$ cat src/rtl/jtpopeye_objsched_pkg.sv
// Shared constants and types for the TPP2 object-scan path: RAM geometry,
// object entry field positions and the scheduler state encoding.
package jtpopeye_objsched_pkg;

    localparam int OBJ_AW = 7;
    localparam int OBJ_DW = 29;

    // Field positions inside a 29-bit object entry
    localparam int Y_MSB     = 15;
    localparam int Y_LSB     = 8;
    localparam int X_MSB     = 7;
    localparam int X_LSB     = 0;
    localparam int ID_HI     = 28;
    localparam int ID_LO_MSB = 22;
    localparam int ID_LO_LSB = 16;
    localparam int PAL_MSB   = 26;
    localparam int PAL_LSB   = 24;
    localparam int HFLIP     = 23;
    localparam int VFLIP     = 27;

    typedef logic [OBJ_DW-1:0] obj_t;

    typedef enum logic [1:0] {
        ST_IDLE,
        ST_SCAN,
        ST_DMA_ISSUE,
        ST_DMA_DONE
    } sched_st_e;

    function automatic logic [7:0] obj_y(input obj_t e);
        return e[Y_MSB:Y_LSB];
    endfunction

    function automatic logic [7:0] obj_x(input obj_t e);
        return e[X_MSB:X_LSB];
    endfunction

    function automatic logic [7:0] obj_id(input obj_t e);
        return {e[ID_HI], e[ID_LO_MSB:ID_LO_LSB]};
    endfunction

endpackage

$ cat src/rtl/jtpopeye_objsched_if.sv
// DMA access port into object RAM; the requester holds dma_req until dma_ack.
interface jtpopeye_objsched_if;
    import jtpopeye_objsched_pkg::*;

    logic              dma_req;
    logic              dma_we;
    logic [OBJ_AW-1:0] dma_addr;
    logic [OBJ_DW-1:0] dma_din;
    logic              dma_ack;
    logic [OBJ_DW-1:0] dma_dout;

    modport master (
        output dma_req, dma_we, dma_addr, dma_din,
        input  dma_ack, dma_dout
    );

    modport slave (
        input  dma_req, dma_we, dma_addr, dma_din,
        output dma_ack, dma_dout
    );

endinterface

$ cat src/rtl/jtpopeye_objzone.sv
// Combinational in-zone test: an object is on this line when (Y+V) mod 256 < 8.
module jtpopeye_objzone
    import jtpopeye_objsched_pkg::*;
(
    input  logic [7:0] obj_y,
    input  logic [7:0] vpos,
    output logic       in_zone
);

    logic [7:0] sum;

    always_comb begin
        sum     = obj_y + vpos;
        in_zone = (sum[7:3] == 5'd0);
    end

endmodule

$ cat src/rtl/jtpopeye_objsched.sv
// Per-line object RAM walker feeding the line buffer, with DMA arbitration
// of object RAM while no scan is running.
module jtpopeye_objsched
    import jtpopeye_objsched_pkg::*;
#(
    parameter int OBJ_N  = 96,
    parameter int MAX_WR = 32
) (
    input  logic              clk,
    input  logic              rst_n,
    input  logic              pxl_cen,
    input  logic [7:0]        H,
    input  logic [7:0]        V,
    input  logic              LVBL,
    output logic [OBJ_AW-1:0] obj_addr,
    output logic              obj_we,
    output logic [OBJ_DW-1:0] obj_din,
    input  logic [OBJ_DW-1:0] obj_dout,
    output logic [OBJ_DW-1:0] DO,
    output logic              ROHVS,
    jtpopeye_objsched_if.slave dma,
    output logic              obj_ovf
);

    localparam int                WC_W   = $clog2(MAX_WR + 1);
    localparam logic [OBJ_AW-1:0] LAST_K = OBJ_AW'(OBJ_N - 1);
    localparam logic [WC_W-1:0]   WC_MAX = WC_W'(MAX_WR);

    sched_st_e         st_q, st_d;
    logic [OBJ_AW-1:0] k_q, k_d;
    logic              last_q, last_d;
    logic [WC_W-1:0]   wc_q, wc_d;
    logic              pend_q, pend_d;
    logic [OBJ_AW-1:0] addr_q, addr_d;
    logic              we_q, we_d;
    logic [OBJ_DW-1:0] din_q, din_d;
    logic [OBJ_DW-1:0] do_q, do_d;
    logic              rohvs_q, rohvs_d;
    logic              ack_q, ack_d;
    logic [OBJ_DW-1:0] dout_q, dout_d;
    logic              ovf_q, ovf_d;

    logic line_start;
    logic in_zone;

    jtpopeye_objzone u_zone (
        .obj_y   (obj_dout[Y_MSB:Y_LSB]),
        .vpos    (V),
        .in_zone (in_zone)
    );

    assign line_start = LVBL && (H == 8'd0);

    always_comb begin
        st_d    = st_q;
        k_d     = k_q;
        last_d  = last_q;
        wc_d    = wc_q;
        pend_d  = pend_q;
        addr_d  = addr_q;
        we_d    = 1'b0;
        din_d   = din_q;
        do_d    = do_q;
        rohvs_d = rohvs_q;
        ack_d   = 1'b0;
        dout_d  = dout_q;
        ovf_d   = ovf_q;

        case (st_q)
            ST_IDLE: begin
                // A deferred start waits for an even H so the odd/even
                // address/latch phases line up from the first object.
                if (LVBL && !H[0] && (H == 8'd0 || pend_q)) begin
                    st_d   = ST_SCAN;
                    k_d    = '0;
                    last_d = 1'b0;
                    wc_d   = '0;
                    ovf_d  = 1'b0;
                    pend_d = 1'b0;
                end else if (pend_q) begin
                    pend_d = LVBL;
                end else if (dma.dma_req) begin
                    st_d   = ST_DMA_ISSUE;
                    addr_d = dma.dma_addr;
                    we_d   = dma.dma_we;
                    din_d  = dma.dma_din;
                end
            end

            ST_SCAN: begin
                rohvs_d = 1'b1;
                if (!LVBL) begin
                    st_d = ST_IDLE;
                end else if (H[0]) begin
                    if (last_q) st_d = ST_IDLE;
                    else        addr_d = k_q;
                end else begin
                    do_d = obj_dout;
                    if (in_zone) begin
                        if (wc_q < WC_MAX) begin
                            rohvs_d = 1'b0;
                            wc_d    = wc_q + 1'b1;
                        end else begin
                            ovf_d = 1'b1;
                        end
                    end
                    if (k_q == LAST_K) last_d = 1'b1;
                    else               k_d    = k_q + 1'b1;
                end
            end

            ST_DMA_ISSUE: begin
                st_d   = ST_DMA_DONE;
                ack_d  = 1'b1;
                dout_d = obj_dout;
                if (line_start) pend_d = 1'b1;
            end

            ST_DMA_DONE: begin
                st_d = ST_IDLE;
                if (line_start) pend_d = 1'b1;
            end

            default: st_d = ST_IDLE;
        endcase
    end

    always_ff @(posedge clk or negedge rst_n) begin
        if (!rst_n) begin
            st_q    <= ST_IDLE;
            k_q     <= '0;
            last_q  <= 1'b0;
            wc_q    <= '0;
            pend_q  <= 1'b0;
            addr_q  <= '0;
            we_q    <= 1'b0;
            din_q   <= '0;
            do_q    <= '0;
            rohvs_q <= 1'b1;
            ack_q   <= 1'b0;
            dout_q  <= '0;
            ovf_q   <= 1'b0;
        end else if (pxl_cen) begin
            st_q    <= st_d;
            k_q     <= k_d;
            last_q  <= last_d;
            wc_q    <= wc_d;
            pend_q  <= pend_d;
            addr_q  <= addr_d;
            we_q    <= we_d;
            din_q   <= din_d;
            do_q    <= do_d;
            rohvs_q <= rohvs_d;
            ack_q   <= ack_d;
            dout_q  <= dout_d;
            ovf_q   <= ovf_d;
        end
    end

    assign obj_addr     = addr_q;
    assign obj_we       = we_q;
    assign obj_din      = din_q;
    assign DO           = do_q;
    assign ROHVS        = rohvs_q;
    assign obj_ovf      = ovf_q;
    assign dma.dma_ack  = ack_q;
    assign dma.dma_dout = dout_q;

endmodule

$ cat src/flat_wrapper.sv
// flat-port wrapper written by rule: the top's interface ports become plain ports
module jtpopeye_objsched_flat import jtpopeye_objsched_pkg::*;
#(
    parameter int OBJ_N  = 96,
    parameter int MAX_WR = 32
)
  (clk, rst_n, pxl_cen, H, V, LVBL, obj_addr, obj_we, obj_din, obj_dout, DO, ROHVS, obj_ovf, dma_dma_req, dma_dma_we, dma_dma_addr, dma_dma_din, dma_dma_ack, dma_dma_dout);
  jtpopeye_objsched_if dma_i ();
  input  logic clk;
  input  logic rst_n;
  input  logic pxl_cen;
  input  logic [7:0] H;
  input  logic [7:0] V;
  input  logic LVBL;
  output logic [OBJ_AW-1:0] obj_addr;
  output logic obj_we;
  output logic [OBJ_DW-1:0] obj_din;
  input  logic [OBJ_DW-1:0] obj_dout;
  output logic [OBJ_DW-1:0] DO;
  output logic ROHVS;
  output logic obj_ovf;
  input wire logic [$bits(dma_i.dma_req)-1:0] dma_dma_req;
  input wire logic [$bits(dma_i.dma_we)-1:0] dma_dma_we;
  input wire logic [$bits(dma_i.dma_addr)-1:0] dma_dma_addr;
  input wire logic [$bits(dma_i.dma_din)-1:0] dma_dma_din;
  output wire logic [$bits(dma_i.dma_ack)-1:0] dma_dma_ack;
  output wire logic [$bits(dma_i.dma_dout)-1:0] dma_dma_dout;
  assign dma_i.dma_req = dma_dma_req;
  assign dma_i.dma_we = dma_dma_we;
  assign dma_i.dma_addr = dma_dma_addr;
  assign dma_i.dma_din = dma_dma_din;
  assign dma_dma_ack = dma_i.dma_ack;
  assign dma_dma_dout = dma_i.dma_dout;
  jtpopeye_objsched #(.OBJ_N(OBJ_N), .MAX_WR(MAX_WR)) u_core (.clk(clk), .rst_n(rst_n), .pxl_cen(pxl_cen), .H(H), .V(V), .LVBL(LVBL), .obj_addr(obj_addr), .obj_we(obj_we), .obj_din(obj_din), .obj_dout(obj_dout), .DO(DO), .ROHVS(ROHVS), .dma(dma_i), .obj_ovf(obj_ovf));
endmodule
$ cat config.mk
export PLATFORM = ihp-sg13g2
export DESIGN_NAME = jtpopeye_objsched_flat
export DESIGN_NICKNAME = d
export VERILOG_FILES = /design/src/rtl/jtpopeye_objsched_pkg.sv /design/src/rtl/jtpopeye_objsched_if.sv /design/src/rtl/jtpopeye_objzone.sv /design/src/rtl/jtpopeye_objsched.sv /design/src/flat_wrapper.sv
export SDC_FILE = /design/constraint.sdc
export NUM_CORES = 1
export LEC_CHECK = 0
export BUFFER_PORTS_ARGS = -buffer_cell sg13g2_buf_4
export CAP_MARGIN = 20
export CORE_UTILIZATION = 35
export DETAILED_ROUTE_END_ITERATION = 8
export GPL_ROUTABILITY_DRIVEN = 0
export MAX_ROUTING_LAYER = Metal4
export PLACE_DENSITY = 0.68
export SETUP_SLACK_MARGIN = 0.15
export SLEW_MARGIN = 0
export SYNTH_ARGS = -nofsm -noshare
export SYNTH_HDL_FRONTEND = slang
export SYNTH_SLANG_ARGS = --single-unit
$ cat constraint.sdc
create_clock -name clk -period 1.34 [get_ports clk]
set_input_delay 0.067 -clock clk [delete_from_list [all_inputs] [get_ports clk]]
set_output_delay 0.067 -clock clk [all_outputs]
set_load 0.01 [all_outputs]
==> impl_results.md, run 1 <==
* Area of the multi-input gates at 3240 um2
* Initial core utilization at 0.359
* Die W at 197 um
* Seq pwr share at 0.451
* Net Sw Frac at 0.215
* Finished Core Util at 0.579
* Hpwl dp at 16400 um
* Maximum fanout along the worst path at 6
* HP Class: in2reg
* Pint at 13.0 mW
* Largest net degree at the start of global routing at 17
* Post-Layout Cell Count at 750
* R2R Setup Slk at 200 ps
* Num rows at 42
* RSZ-0062 raised after global routing: true
* Least-Margin Pin Slew at 244 ps
* Die ar. at 39000 um2
* R2r worst-path depth at 7
* # fillers at 1228
* Setup violations, final at 0
* N_diodes at 0
* Placed cells at 612
* Main combinational cell family by area after synthesis: multiplexers
* CP required at 1570 ps
* Clock power frac at 0.300
* XOR/XNOR Fraction of Synth Area at 0.00472
* Number of global-route vias before repair at 4700
* Slew headroom at 0.903
* Setup crit start: u_core.k_q[2]
* Final nets at 826
* Peak VDD IR at 0.0147 V
* Seq/Total Area, Yosys at 0.610
* Post-synth top flop: dfrbpq_1
* Power per cell area at 1110 nW/um2
* Max-fanout violation count at 1
* Compound-gate portion of the synthesized area at 0.0556
* CTS tree: built
* Leak pwr at 845 nW
* Mean Syn Cell Area at 23.1 um2
* CTS Buffer Depth at 3
* Worst Clk Skew at 5.08 ps
* First-pass GRT wire length at 34600 um
* Setup TNS at 0 ps
* Final ANT Viol Nets at 0
* Worst reg2reg endpoint: u_core.k_q[1]
* Warnings, synthesis at 1
* Netlist cell types at 34
* CP Launch Type: flip-flop
* I/O pin total at 185
* H-tree levels at 5
* Pre-antenna DRT Iters at 4
* Worst Setup EP: u_core.k_q[1]
* TAP cells at 0
* Die Y at 197 um
* Setup CP Type: reg2reg
* NetSw at 3.55 mW
* Comb pwr share at 0.248
* Share of cells above drive strength 1 at 0.353
* Routed WL per cell at 30.5 um
* Via-to-Cell Ratio at 5.73
* Syn Inst Count at 399
* Synthesis-to-finish area growth at 61.1%
* Worst hold slack at 37.0 ps
* CTS Buf Count at 49
* Clock-pin slew on the worst setup and hold paths at 30 ps
* Critical path endpoint category: flip-flop
* Worst-Skew Late Latency at 370 ps
* Critical path data arrival time at 1360 ps
* Reg2Reg Launch Point: u_core.k_q[2]
* Tmin final at 1140 ps
* Root Buffer Master: buf_8
* DRT iter0 DRCs at 169
* Fin crit share at 0.848
* Vias at 4298
* Outcome: finished with violations
* Initial antenna violation count at 0
* Residual DRC at 0
* I/O Buffers at 184
* Syn Nets at 486
* #FFs+latches synth at 115
* Fmax at 0.881 GHz
* Post-synthesis mux area share at 0.199
* Aggregate global routing overflow at 0
* Clock sink total at 115
* Gr usage total at 0.109
* Reg area at 5640 um2
* Pins Over Slew Limit at 0
* Violations in the final reports: fanout limit
* Post-synthesis simple-gate area fraction at 0.0902
* Final wirelength at 22900 um
* CORE AREA at 25700 um2
* Mapped Area at 9230 um2
* Max cap viols at 0
* Hold Vio Cnt, Final at 0
## synthesized netlist by cell type, types with 2 or more instances
library cell | number | share of area
nand4_1 | 4 | 0.0047
a21oi_1 | 21 | 0.021
nor2b_1 | 2 | 0.0020
and4_1 | 3 | 0.0047
dfrbpq_1 | 115 | 0.61
or4_1 | 2 | 0.0031
nand2_1 | 15 | 0.012
buf_1 | 8 | 0.0063
nand3_1 | 13 | 0.013
buf_8 | 5 | 0.013
nand2b_1 | 5 | 0.0049
nand3b_1 | 3 | 0.0041
or3_1 | 3 | 0.0041
nor2_1 | 11 | 0.0086
a22oi_1 | 8 | 0.0094
and2_1 | 6 | 0.0059
buf_2 | 8 | 0.0079
and3_1 | 3 | 0.0041
mux2_1 | 101 | 0.20
o21ai_1 | 23 | 0.023
nor3_1 | 10 | 0.0098
xnor2_1 | 2 | 0.0031
buf_4 | 3 | 0.0047
nand2_2 | 2 | 0.0024
inv_1 | 14 | 0.0083
## worst min-delay path by stage
stage                                    end  slack, ps  depth (start not counted)     from
after floorplan                 u_core.DO[0]        160                          0    rst_n
after global placement        u_core.st_q[1]        250                          2  pxl_cen
after detailed placement  u_core.dma.dma_ack        250                          2  pxl_cen
after CTS                     u_core.st_q[0]         20                          5     LVBL
after global routing          u_core.st_q[0]         20                          4     H[0]
final                         u_core.st_q[0]         40                          4     H[0]
## metal layers
metal   wire, um  global-route usage
Metal2     12500               0.197
Metal3      9970               0.123
Metal4       372             0.00114
Metal5         0                   -
## kinds of logic after synthesis
family | count (synthesis)
multiplexers | 101
buffers and inverters | 39
AO/OA/AOI/OAI | 54
flip-flops | 115
AND/OR/NAND/NOR | 87
XOR/XNOR | 3
## timing repair
action	in CTS	in global routing
gates resized for setup	0	7
setup endpoints to repair	0	19
hold buffers	70	0
setup buffers	0	6
hold endpoints to repair	99	0
## stage by stage
step / power [mW] / setup slack, ps / instance area, um2
after global routing: 17.2 / 125 / 14900
final: 16.5 / 204 / 14900
after floorplan: 9.03 / 269 / 9230
after CTS: 16.6 / 166 / 14800
after detailed placement: 11.4 / 86.0 / 12100
after global placement: 11.3 / 99.2 / 12100
## worst max-delay path, stage by stage (launching register included)
cell      delay [ps]
dfrbpq_1         230
and4_1           210
and2_1           140
nand3b_1         100
buf_4            100
a21oi_1           90
o21ai_1           80
o21ai_1           50
## state kept, by name (all words and copies together) (netlist names)
signal and flops:
u_core.obj_addr 7, u_core.wc_q 6, u_core.DO 29, u_core.obj_din 29
u_core.st_q 2, u_core.obj_ovf 1, u_core.dma.dma_ack 1, u_core.ROHVS 1
u_core.pend_q 1, u_core.last_q 1, u_core.obj_we 1, u_core.dma.dma_dout 29
u_core.k_q 7
## cell usage in the layout (no fill, tap or decap), types with 2 or more instances in the layout
master,netlist,final
dlygate4sd3_1,0,70
nand4_1,4,4
and2_1,6,5
nor2_1,11,11
nor3_1,10,9
or4_1,2,2
a22oi_1,8,8
nand2b_1,5,5
mux2_1,101,101
nand2_1,15,14
and3_1,3,3
nand3b_1,3,3
buf_2,8,13
buf_4,3,190
nand2_2,2,3
a21oi_1,21,21
or3_1,3,3
dfrbpq_1,115,114
nor2b_1,2,2
and4_1,3,3
buf_1,8,38
xnor2_1,2,2
buf_8,5,35
o21ai_1,23,23
nand3_1,13,13
inv_1,14,27
buf_16,0,16
## final cells by class
class / instances / area share
sequential: 115 / 0.379
inverter: 15 / 0.00561
timing repair buffer: 313 / 0.292
clock buffer: 49 / 0.101
multi-input combinational: 245 / 0.218
clock inverter: 13 / 0.00476
## power by group through the flow
stage	Combinational, mW	Clock (mW)	Sequential, mW
2_1_floorplan	1.47	0	7.56
4_1_cts	4.11	4.99	7.47
5_1_grt	4.39	5.21	7.60
6_report	4.10	4.96	7.46
3_3_place_gp	3.89	0	7.45
3_5_place_dp	3.95	0	7.47
(Power assumes the default switching activity.)
==> run 2: changes to the inputs <==
--- a/config.mk
+++ b/config.mk
@@ -5,13 +5,14 @@
 export SDC_FILE = /design/constraint.sdc
 export NUM_CORES = 1
 export LEC_CHECK = 0
+export ABC_AREA = 1
 export BUFFER_PORTS_ARGS = -buffer_cell sg13g2_buf_4
 export CAP_MARGIN = 20
 export CORE_UTILIZATION = 35
 export DETAILED_ROUTE_END_ITERATION = 8
 export GPL_ROUTABILITY_DRIVEN = 0
 export MAX_ROUTING_LAYER = Metal4
-export PLACE_DENSITY = 0.68
+export PLACE_DENSITY = 0.7
 export SETUP_SLACK_MARGIN = 0.15
 export SLEW_MARGIN = 0
 export SYNTH_ARGS = -nofsm -noshare
==> constraint.sdc (replaced) <==
create_clock -name clk -period 0.9 [get_ports clk]
set_input_delay 0.045 -clock clk [delete_from_list [all_inputs] [get_ports clk]]
set_output_delay 0.045 -clock clk [all_outputs]
set_load 0.01 [all_outputs]
==> run 2 against run 1 <==
The flow finishes with violations (fanout limit, setup timing). Sequential power grew 49%. Register-to-register slack lost 420 ps. Non-clock buffer count grew 102. Maximum frequency grew 2.2%. Highest routed layer unchanged. Combinational power grew 94%. Worst setup slack lost 420 ps.
==> impl_results.md, run 2 <==
* Outcome: finished with violations
* Violations in the final reports: fanout limit, setup timing
* Fin crit share at 1.23 (+0.387)
* Reg2Reg Launch Point: u_core.st_q[1]
* Hold Vio Cnt, Final at 0 (unchanged)
* Pint at 20.3 mW (+56%)
* Power per cell area at 1500 nW/um2 (+35%)
* Peak VDD IR at 0.0165 V (+12%)
* Worst reg2reg endpoint: u_core.obj_addr[2]
* Top-count cell post-synth: dfrbpq_1
* I/O Buffers at 184 (unchanged)
* Via-to-Cell Ratio at 5.34 (-6.8%)
* First-pass GRT wire length at 39000 um (+13%)
* DP Area at 13000 um2 (+7.4%)
* Worst Setup EP: u_core.obj_addr[2]
* HP Class: in2async
* WP buf/inv at 2 (+1)
* Comb pwr share at 0.300 (+0.052)
* Crit-path cells: nor2_2 -> buf_1 -> nor2b_2 -> nor3_2 -> and2_2 -> buf_8 -> mux2_1
* Syn Inst Count at 523 (+31%)
* CORE AREA at 25800 um2 (+0.59%)
* Tmin final at 1110 ps (-24.5 ps)
* Clock sink total at 115 (unchanged)
* N_diodes at 0 (unchanged)
* Netlist cell types at 28 (-18%)
* Net Sw Frac at 0.233 (+0.0183)
* DRT iter0 DRCs at 292 (+73%)
* Leak pwr at 744 nW (-12%)
* Commonest non-fill, non-tap cells in the layout: buf_4, buf_1, nand2_1
* Max cap viols at 0 (unchanged)
* Least-Margin Pin Slew at 230 ps (-13.9 ps)
* Aggregate global routing overflow at 0 (unchanged)
* Final worst slack at -211 ps (-416 ps)
* Setup CP Type: reg2reg
* Leading area contributor after synthesis: dfrbpq_1
* Maximum fanout along the worst path at 7 (+1)
* Mean Syn Cell Area at 17.8 um2 (-23%)
* Pins Over Slew Limit at 0 (unchanged)
* Worst-Skew Late Latency at 370 ps (about the same)
* Syn Nets at 610 (+26%)
* Critical path endpoint category: flip-flop
* Share of cells above drive strength 1 at 0.486 (+0.132)
* Metal2 WL at 15500 um (+24%)
* R2r worst-path depth at 7 (unchanged)
* Fmax at 0.900 GHz (+2.2%)
* Area share of the largest cell type after synthesis at 0.604 (-0.00655)
* Synth top area cells: dfrbpq_1, mux2_1, nand2_1
* Slew headroom at 0.908 (+0.00555)
* #FFs+latches synth at 115 (unchanged)
* Max incr delay on CP at 230 ps (about the same)
* CP required at 1140 ps (-430 ps)
* Crit-path slowest cell: dfrbpq_2
* Seq pwr share at 0.421 (-0.030)
* Die W at 198 um (+0.44%)
* Routed wl Metal3 at 10000 um (+0.56%)
* CP Launch Type: flip-flop
* Final ANT Viol Nets at 0 (unchanged)
* Post-synth top flop: dfrbpq_1
* Logic depth of the worst path, buffers included at 7 (unchanged)
* Pwr Total at 26.5 mW (+60%)
* Seq/Total Area, Yosys at 0.604 (-0.00655)
* CTS Buf Count at 49 (unchanged)
* Number of global-route vias before repair at 5476 (+17%)
* TAP cells at 0 (unchanged)
* Finished Cell Area at 17600 um2 (+18%)
* Residual DRC at 0 (unchanged)
* Commonest non-fill, non-tap cell in the layout: buf_4
* Synth cell count leaders: dfrbpq_1, nand2_1, nor2_1
* Clock-pin slew on the worst setup and hold paths at 20 ps (about the same)
* CTS tree: built
* Worst Clk Skew at 7.09 ps (+2.02 ps)
* Setup violations, final at 114 (+114)
* Largest net degree at the start of global routing at 17 (unchanged)
* Family with the most delay on the worst path: simple AND/OR/NAND/NOR gates
* Max-fanout violation count at 1 (unchanged)
* Gr usage total at 0.120 (+0.0115)
* Pre-antenna DRT Iters at 5 (+1)
* Worst hold slack at 18.7 ps (-18.3 ps)
* Final wirelength at 26300 um (+15%)
* Warnings, synthesis at 1 (unchanged)
* Initial core utilization at 0.361 (+0.00174)
* Final nets at 1052 (+27%)
* Die ar. at 39300 um2 (+0.89%)
* Hpwl dp at 17400 um (+6.4%)
* Finished Core Util at 0.681 (+0.102)
* Critical path data arrival time at 1360 ps (about the same)
* Clock power frac at 0.279 (-0.021)
* Vias at 5215 (+21%)
* Num rows at 42 (unchanged)
* RSZ-0062 raised after global routing: true
* Routed WL per cell at 26.9 um (-12%)
* Metal4 wire len at 712 um (+91%)
* Synthesis-to-finish area growth at 88.5%
* I/O pin total at 185 (unchanged)
* Die Y at 198 um (+0.44%)
* NetSw at 6.17 mW (+74%)
* H-tree levels at 5 (unchanged)
* Root Buffer Master: buf_8
* Mapped Area at 9330 um2 (+1.1%)
* Setup crit start: u_core.st_q[1]
* CTS Buffer Depth at 3 (unchanged)
* R2R Setup Slk at -210 ps (-420 ps)
* Initial antenna violation count at 0 (unchanged)
run 2: cell count changes in the layout (fill, tap and decap cells not counted), sizes merged, moves of 5 or more:
cell   before  now
inv        28   67
nand2      17   92
a22oi       8    0
buf       292  396
mux2      101   36
nand3      13   24
nor2       12   57
a21oi      21   42
o21ai      23   47
nor2b       3   12
and2        6    1
run 2: final cells by class:
cell class                      count  area (um2)
Sequential cell                   115        5730
Clock inverter                     13        70.8
Multi-Input combinational cell    330        3520
Fill cell                        1092        8240
Timing Repair Buffer              415        6440
Inverter                           54         325
Clock buffer                       49        1500
run 2: power groups by stage:
stage | Combinational, mW | Sequential (mW) | Clock [mW]
final | 7.95 | 11.1 | 7.38
after floorplan | 2.07 | 11.0 | 0
after CTS | 7.27 | 10.9 | 7.43
after global routing | 8.50 | 11.3 | 7.74
after global placement | 5.83 | 10.8 | 0
after detailed placement | 5.99 | 10.8 | 0
run 2: per-layer routing:
| metal | share of wire | track usage | up-vias |
|---|---|---|---|
| Metal1 | - | - | 2694 |
| Metal2 | 0.59 | 0.237 | 2407 |
| Metal3 | 0.38 | 0.121 | 114 |
| Metal4 | 0.027 | 0.00124 | 0 |
| Metal5 | 0 | - | - |
run 2: what timing repair did:
| action | in CTS | in global routing |
|---|---|---|
| pin swaps | 34 | 15 |
| setup buffers | 33 | 17 |
| gates resized for setup | 124 | 106 |
| endpoints found under the setup margin | 117 | 161 |
| hold endpoints to repair | 96 | 0 |
| hold buffers | 68 | 0 |
run 2: logic make-up after synthesis:
| family | after synthesis | share of synthesized area |
|---|---|---|
| xor+xnor | 5 | 0.00778 |
| buf+inv | 78 | 0.0593 |
| mux | 36 | 0.0700 |
| flops | 115 | 0.604 |
| simple gates | 199 | 0.171 |
| compound gates | 90 | 0.0885 |
run 2: per-stage QoR:
step	setup WS (ps)	TNS, ps	std cells
6_report	-211	-14420	976
5_1_grt	-260	-21000	976
4_1_cts	-149	-9610	959
3_5_place_dp	-266	-17930	796
3_3_place_gp	-207	-15410	796
2_1_floorplan	-61.3	-2580	523
run 2: worst min-delay path by stage:
stage	endpoint	slack, ps	depth (start not counted)
floorplan	u_core.dma.dma_ack	130	1
detailed placement	u_core.obj_we	230	3
global placement	u_core.obj_we	220	3
global route	u_core.ROHVS	4	2
CTS	u_core.DO[24]	5	2
finish	u_core.DO[24]	20	2
==> run 3: changes to the inputs <==
--- a/config.mk
+++ b/config.mk
@@ -5,7 +5,6 @@
 export SDC_FILE = /design/constraint.sdc
 export NUM_CORES = 1
 export LEC_CHECK = 0
-export ABC_AREA = 1
 export BUFFER_PORTS_ARGS = -buffer_cell sg13g2_buf_4
 export CAP_MARGIN = 20
 export CORE_UTILIZATION = 35
==> run 3 against run 2 <==
The flow still finishes with violations (fanout limit, setup timing). Clock skew down 3.3 ps. Design area down 3.3%. First-iteration DRC count down 40%. Clock power about the same. Hold slack better by 4.7 ps. Critical path depth unchanged. Register-to-register slack better by 50 ps. Worst setup slack better by 47 ps. Cell count down 13%. Sequential power up 4%. Die area down 0.88%. Routed wire length down 1.7%. Highest routed layer unchanged.
==> impl_results.md, run 3 (synthesized netlist as in run 1, its figures left out) <==
* Outcome: finished with violations
* Violations in the final reports: fanout limit, setup timing
* I/O Buffers at 184 (unchanged)
* Clock power frac at 0.270 (-0.009)
* Hold Vio Cnt, Final at 0 (unchanged)
* Die Y at 197 um (-0.44%)
* Number of global-route vias before repair at 5047 (-7.8%)
* Crit-path slowest cell: dfrbpq_2
* Root Buffer Master: buf_8
* Final wirelength at 25800 um (-1.7%)
* Power per cell area at 1600 nW/um2 (+6.7%)
* Worst hold start: pxl_cen
* HP Class: in2reg
* Family with the most delay on the worst path: simple AND/OR/NAND/NOR gates
* R2R Setup Slk at -160 ps (+50 ps)
* Via-to-Cell Ratio at 5.44 (+1.8%)
* Least-Margin Pin Slew at 262 ps (+32.5 ps)
* Setup TNS at -8910 ps (+5510 ps)
* CTS Buf Count at 49 (unchanged)
* Final ANT Viol Nets at 0 (unchanged)
* CTS Buffer Depth at 3 (unchanged)
* Fmax at 0.940 GHz (+4.4%)
* Final nets at 927 (-12%)
* Commonest non-fill, non-tap cell in the layout: buf_4
* Critical path data arrival time at 1300 ps (-60 ps)
* Slew headroom at 0.895 (-0.0130)
* Largest net degree at the start of global routing at 17 (unchanged)
* Tmin final at 1060 ps (-46.9 ps)
* CP Launch Type: flip-flop
* Comb pwr share at 0.307 (+0.007)
* Clock sink total at 115 (unchanged)
* # fillers at 1093 (+0.092%)
* Max cap viols at 0 (unchanged)
* Commonest non-fill, non-tap cells in the layout: buf_4, buf_1, mux2_1
* Seq pwr share at 0.422 (about the same)
* CP dominant cell by count: nand3_1
* Reg2Reg Launch Point: u_core.st_q[0]
* Maximum fanout along the worst path at 6 (-1)
* Hpwl dp at 17100 um (-1.8%)
* TAP cells at 0 (unchanged)
* Net Sw Frac at 0.217 (-0.0159)
* Worst-Skew Late Latency at 370 ps (about the same)
* WP buf/inv at 2 (unchanged)
* First-pass GRT wire length at 37800 um (-2.9%)
* Pint at 21.4 mW (+5.3%)
* NetSw at 5.93 mW (-3.9%)
* Gr usage total at 0.120 (about the same)
* Final worst slack at -164 ps (+46.9 ps)
* CTS tree: built
* # hold bufs at CTS at 68 (unchanged)
* Crit-path cells: inv_4 -> nor2_2 -> nand3_1 -> buf_8 -> nor3_2 -> nand3_1 -> a22oi_1
* Synthesis-to-finish area growth at 84.4%
* Pre-antenna DRT Iters at 4 (-1)
* Finished Core Util at 0.663 (-0.0184)
* Share of cells above drive strength 1 at 0.456 (-0.0297)
* Residual DRC at 0 (unchanged)
* DRT iter0 DRCs at 176 (-40%)
* Setup crit start: u_core.st_q[0]
* Fin crit share at 1.18 (-0.0521)
* Critical path endpoint category: flip-flop
* Initial core utilization at 0.359 (-0.00174)
* Max incr delay on CP at 200 ps (-30 ps)
* Num rows at 42 (unchanged)
* Clock-pin slew on the worst setup and hold paths at 20 ps (about the same)
* Area of the multi-input gates at 3370 um2 (-4.1%)
* Setup WS pre-CTS at -255 ps (+10.8 ps)
* Setup violations, final at 110 (-3.5%)
* Peak VDD IR at 0.0678 V (+310%)
* Routed WL per cell at 30.3 um (+13%)
* Initial antenna violation count at 0 (unchanged)
* Reg area at 5750 um2 (+0.28%)
* Setup CP Type: reg2reg
* CP required at 1130 ps (about the same)
* Pins Over Slew Limit at 0 (unchanged)
* Worst hold slack at 23.4 ps (+4.72 ps)
* Aggregate global routing overflow at 0 (unchanged)
* Die ar. at 39000 um2 (-0.88%)
* Worst Clk Skew at 3.80 ps (-3.30 ps)
* I/O pin total at 185 (unchanged)
* N_diodes at 0 (unchanged)
* H-tree levels at 5 (unchanged)
* Leak pwr at 765 nW (+2.8%)
* CORE AREA at 25700 um2 (-0.59%)
* RSZ-0062 raised after global routing: true
* Max-fanout violation count at 1 (unchanged)
* Vias at 4631 (-11%)
* Die W at 197 um (-0.44%)
run 3: layout make-up:
type                    instances  share of cell area
flip-flops and latches        115               0.338
multi-input cells             245               0.198
clock buffers                  49              0.0884
repair buffers                414               0.366
clock inverters                13             0.00416
inverters                      15             0.00586
run 3: final timing paths:
check	end	cells after the start
worst max-delay path	u_core.wc_q[3]	7
worst min-delay path	u_core.dma.dma_ack	4
worst max register to register	u_core.wc_q[3]	7
worst min register to register	u_core.obj_we	2
max in group asynchronous	u_core.DO[23]	4
min in group asynchronous	u_core.obj_din[4]	2
run 3: power groups by stage:
stage	clock, mW	combinational [mW]	sequential, mW
after floorplan	0	2.44	11.3
after global placement	0	6.15	11.1
after detailed placement	0	6.26	11.1
after CTS	7.43	6.81	11.1
after global routing	7.77	8.91	11.7
final	7.38	8.39	11.5
run 3: metal layers:
layer / wire (um) / up-vias / global-route usage
Metal2: 14200 / 2138 / 0.216
Metal3: 11100 / 84 / 0.139
Metal5: 0 / - / -
Metal1: - / 2409 / -
Metal4: 464 / 0 / 0.000341
run 3: stage by stage:
step	power (mW)	cell area (um2)	cells
global placement	17.2	12700	662
CTS	25.4	15800	806
floorplan	13.7	9510	399
detailed placement	17.4	12700	662
finish	27.3	17000	851
global route	28.4	17000	851
run 3: timing repair:
item	CTS	global route
resized for setup	38	148
endpoints found under the setup margin	112	172
endpoints found under the hold margin	100	1
pin swaps	13	19
setup buffers	14	45
run 3: worst reg2reg max path, stage delays in order (launching register included):
cell and delay (ps):
dfrbpq_2 200, inv_4 40, nor2_2 90, nand3_1 150, buf_8 140, nor3_2 120, nand3_1 100, a22oi_1 90
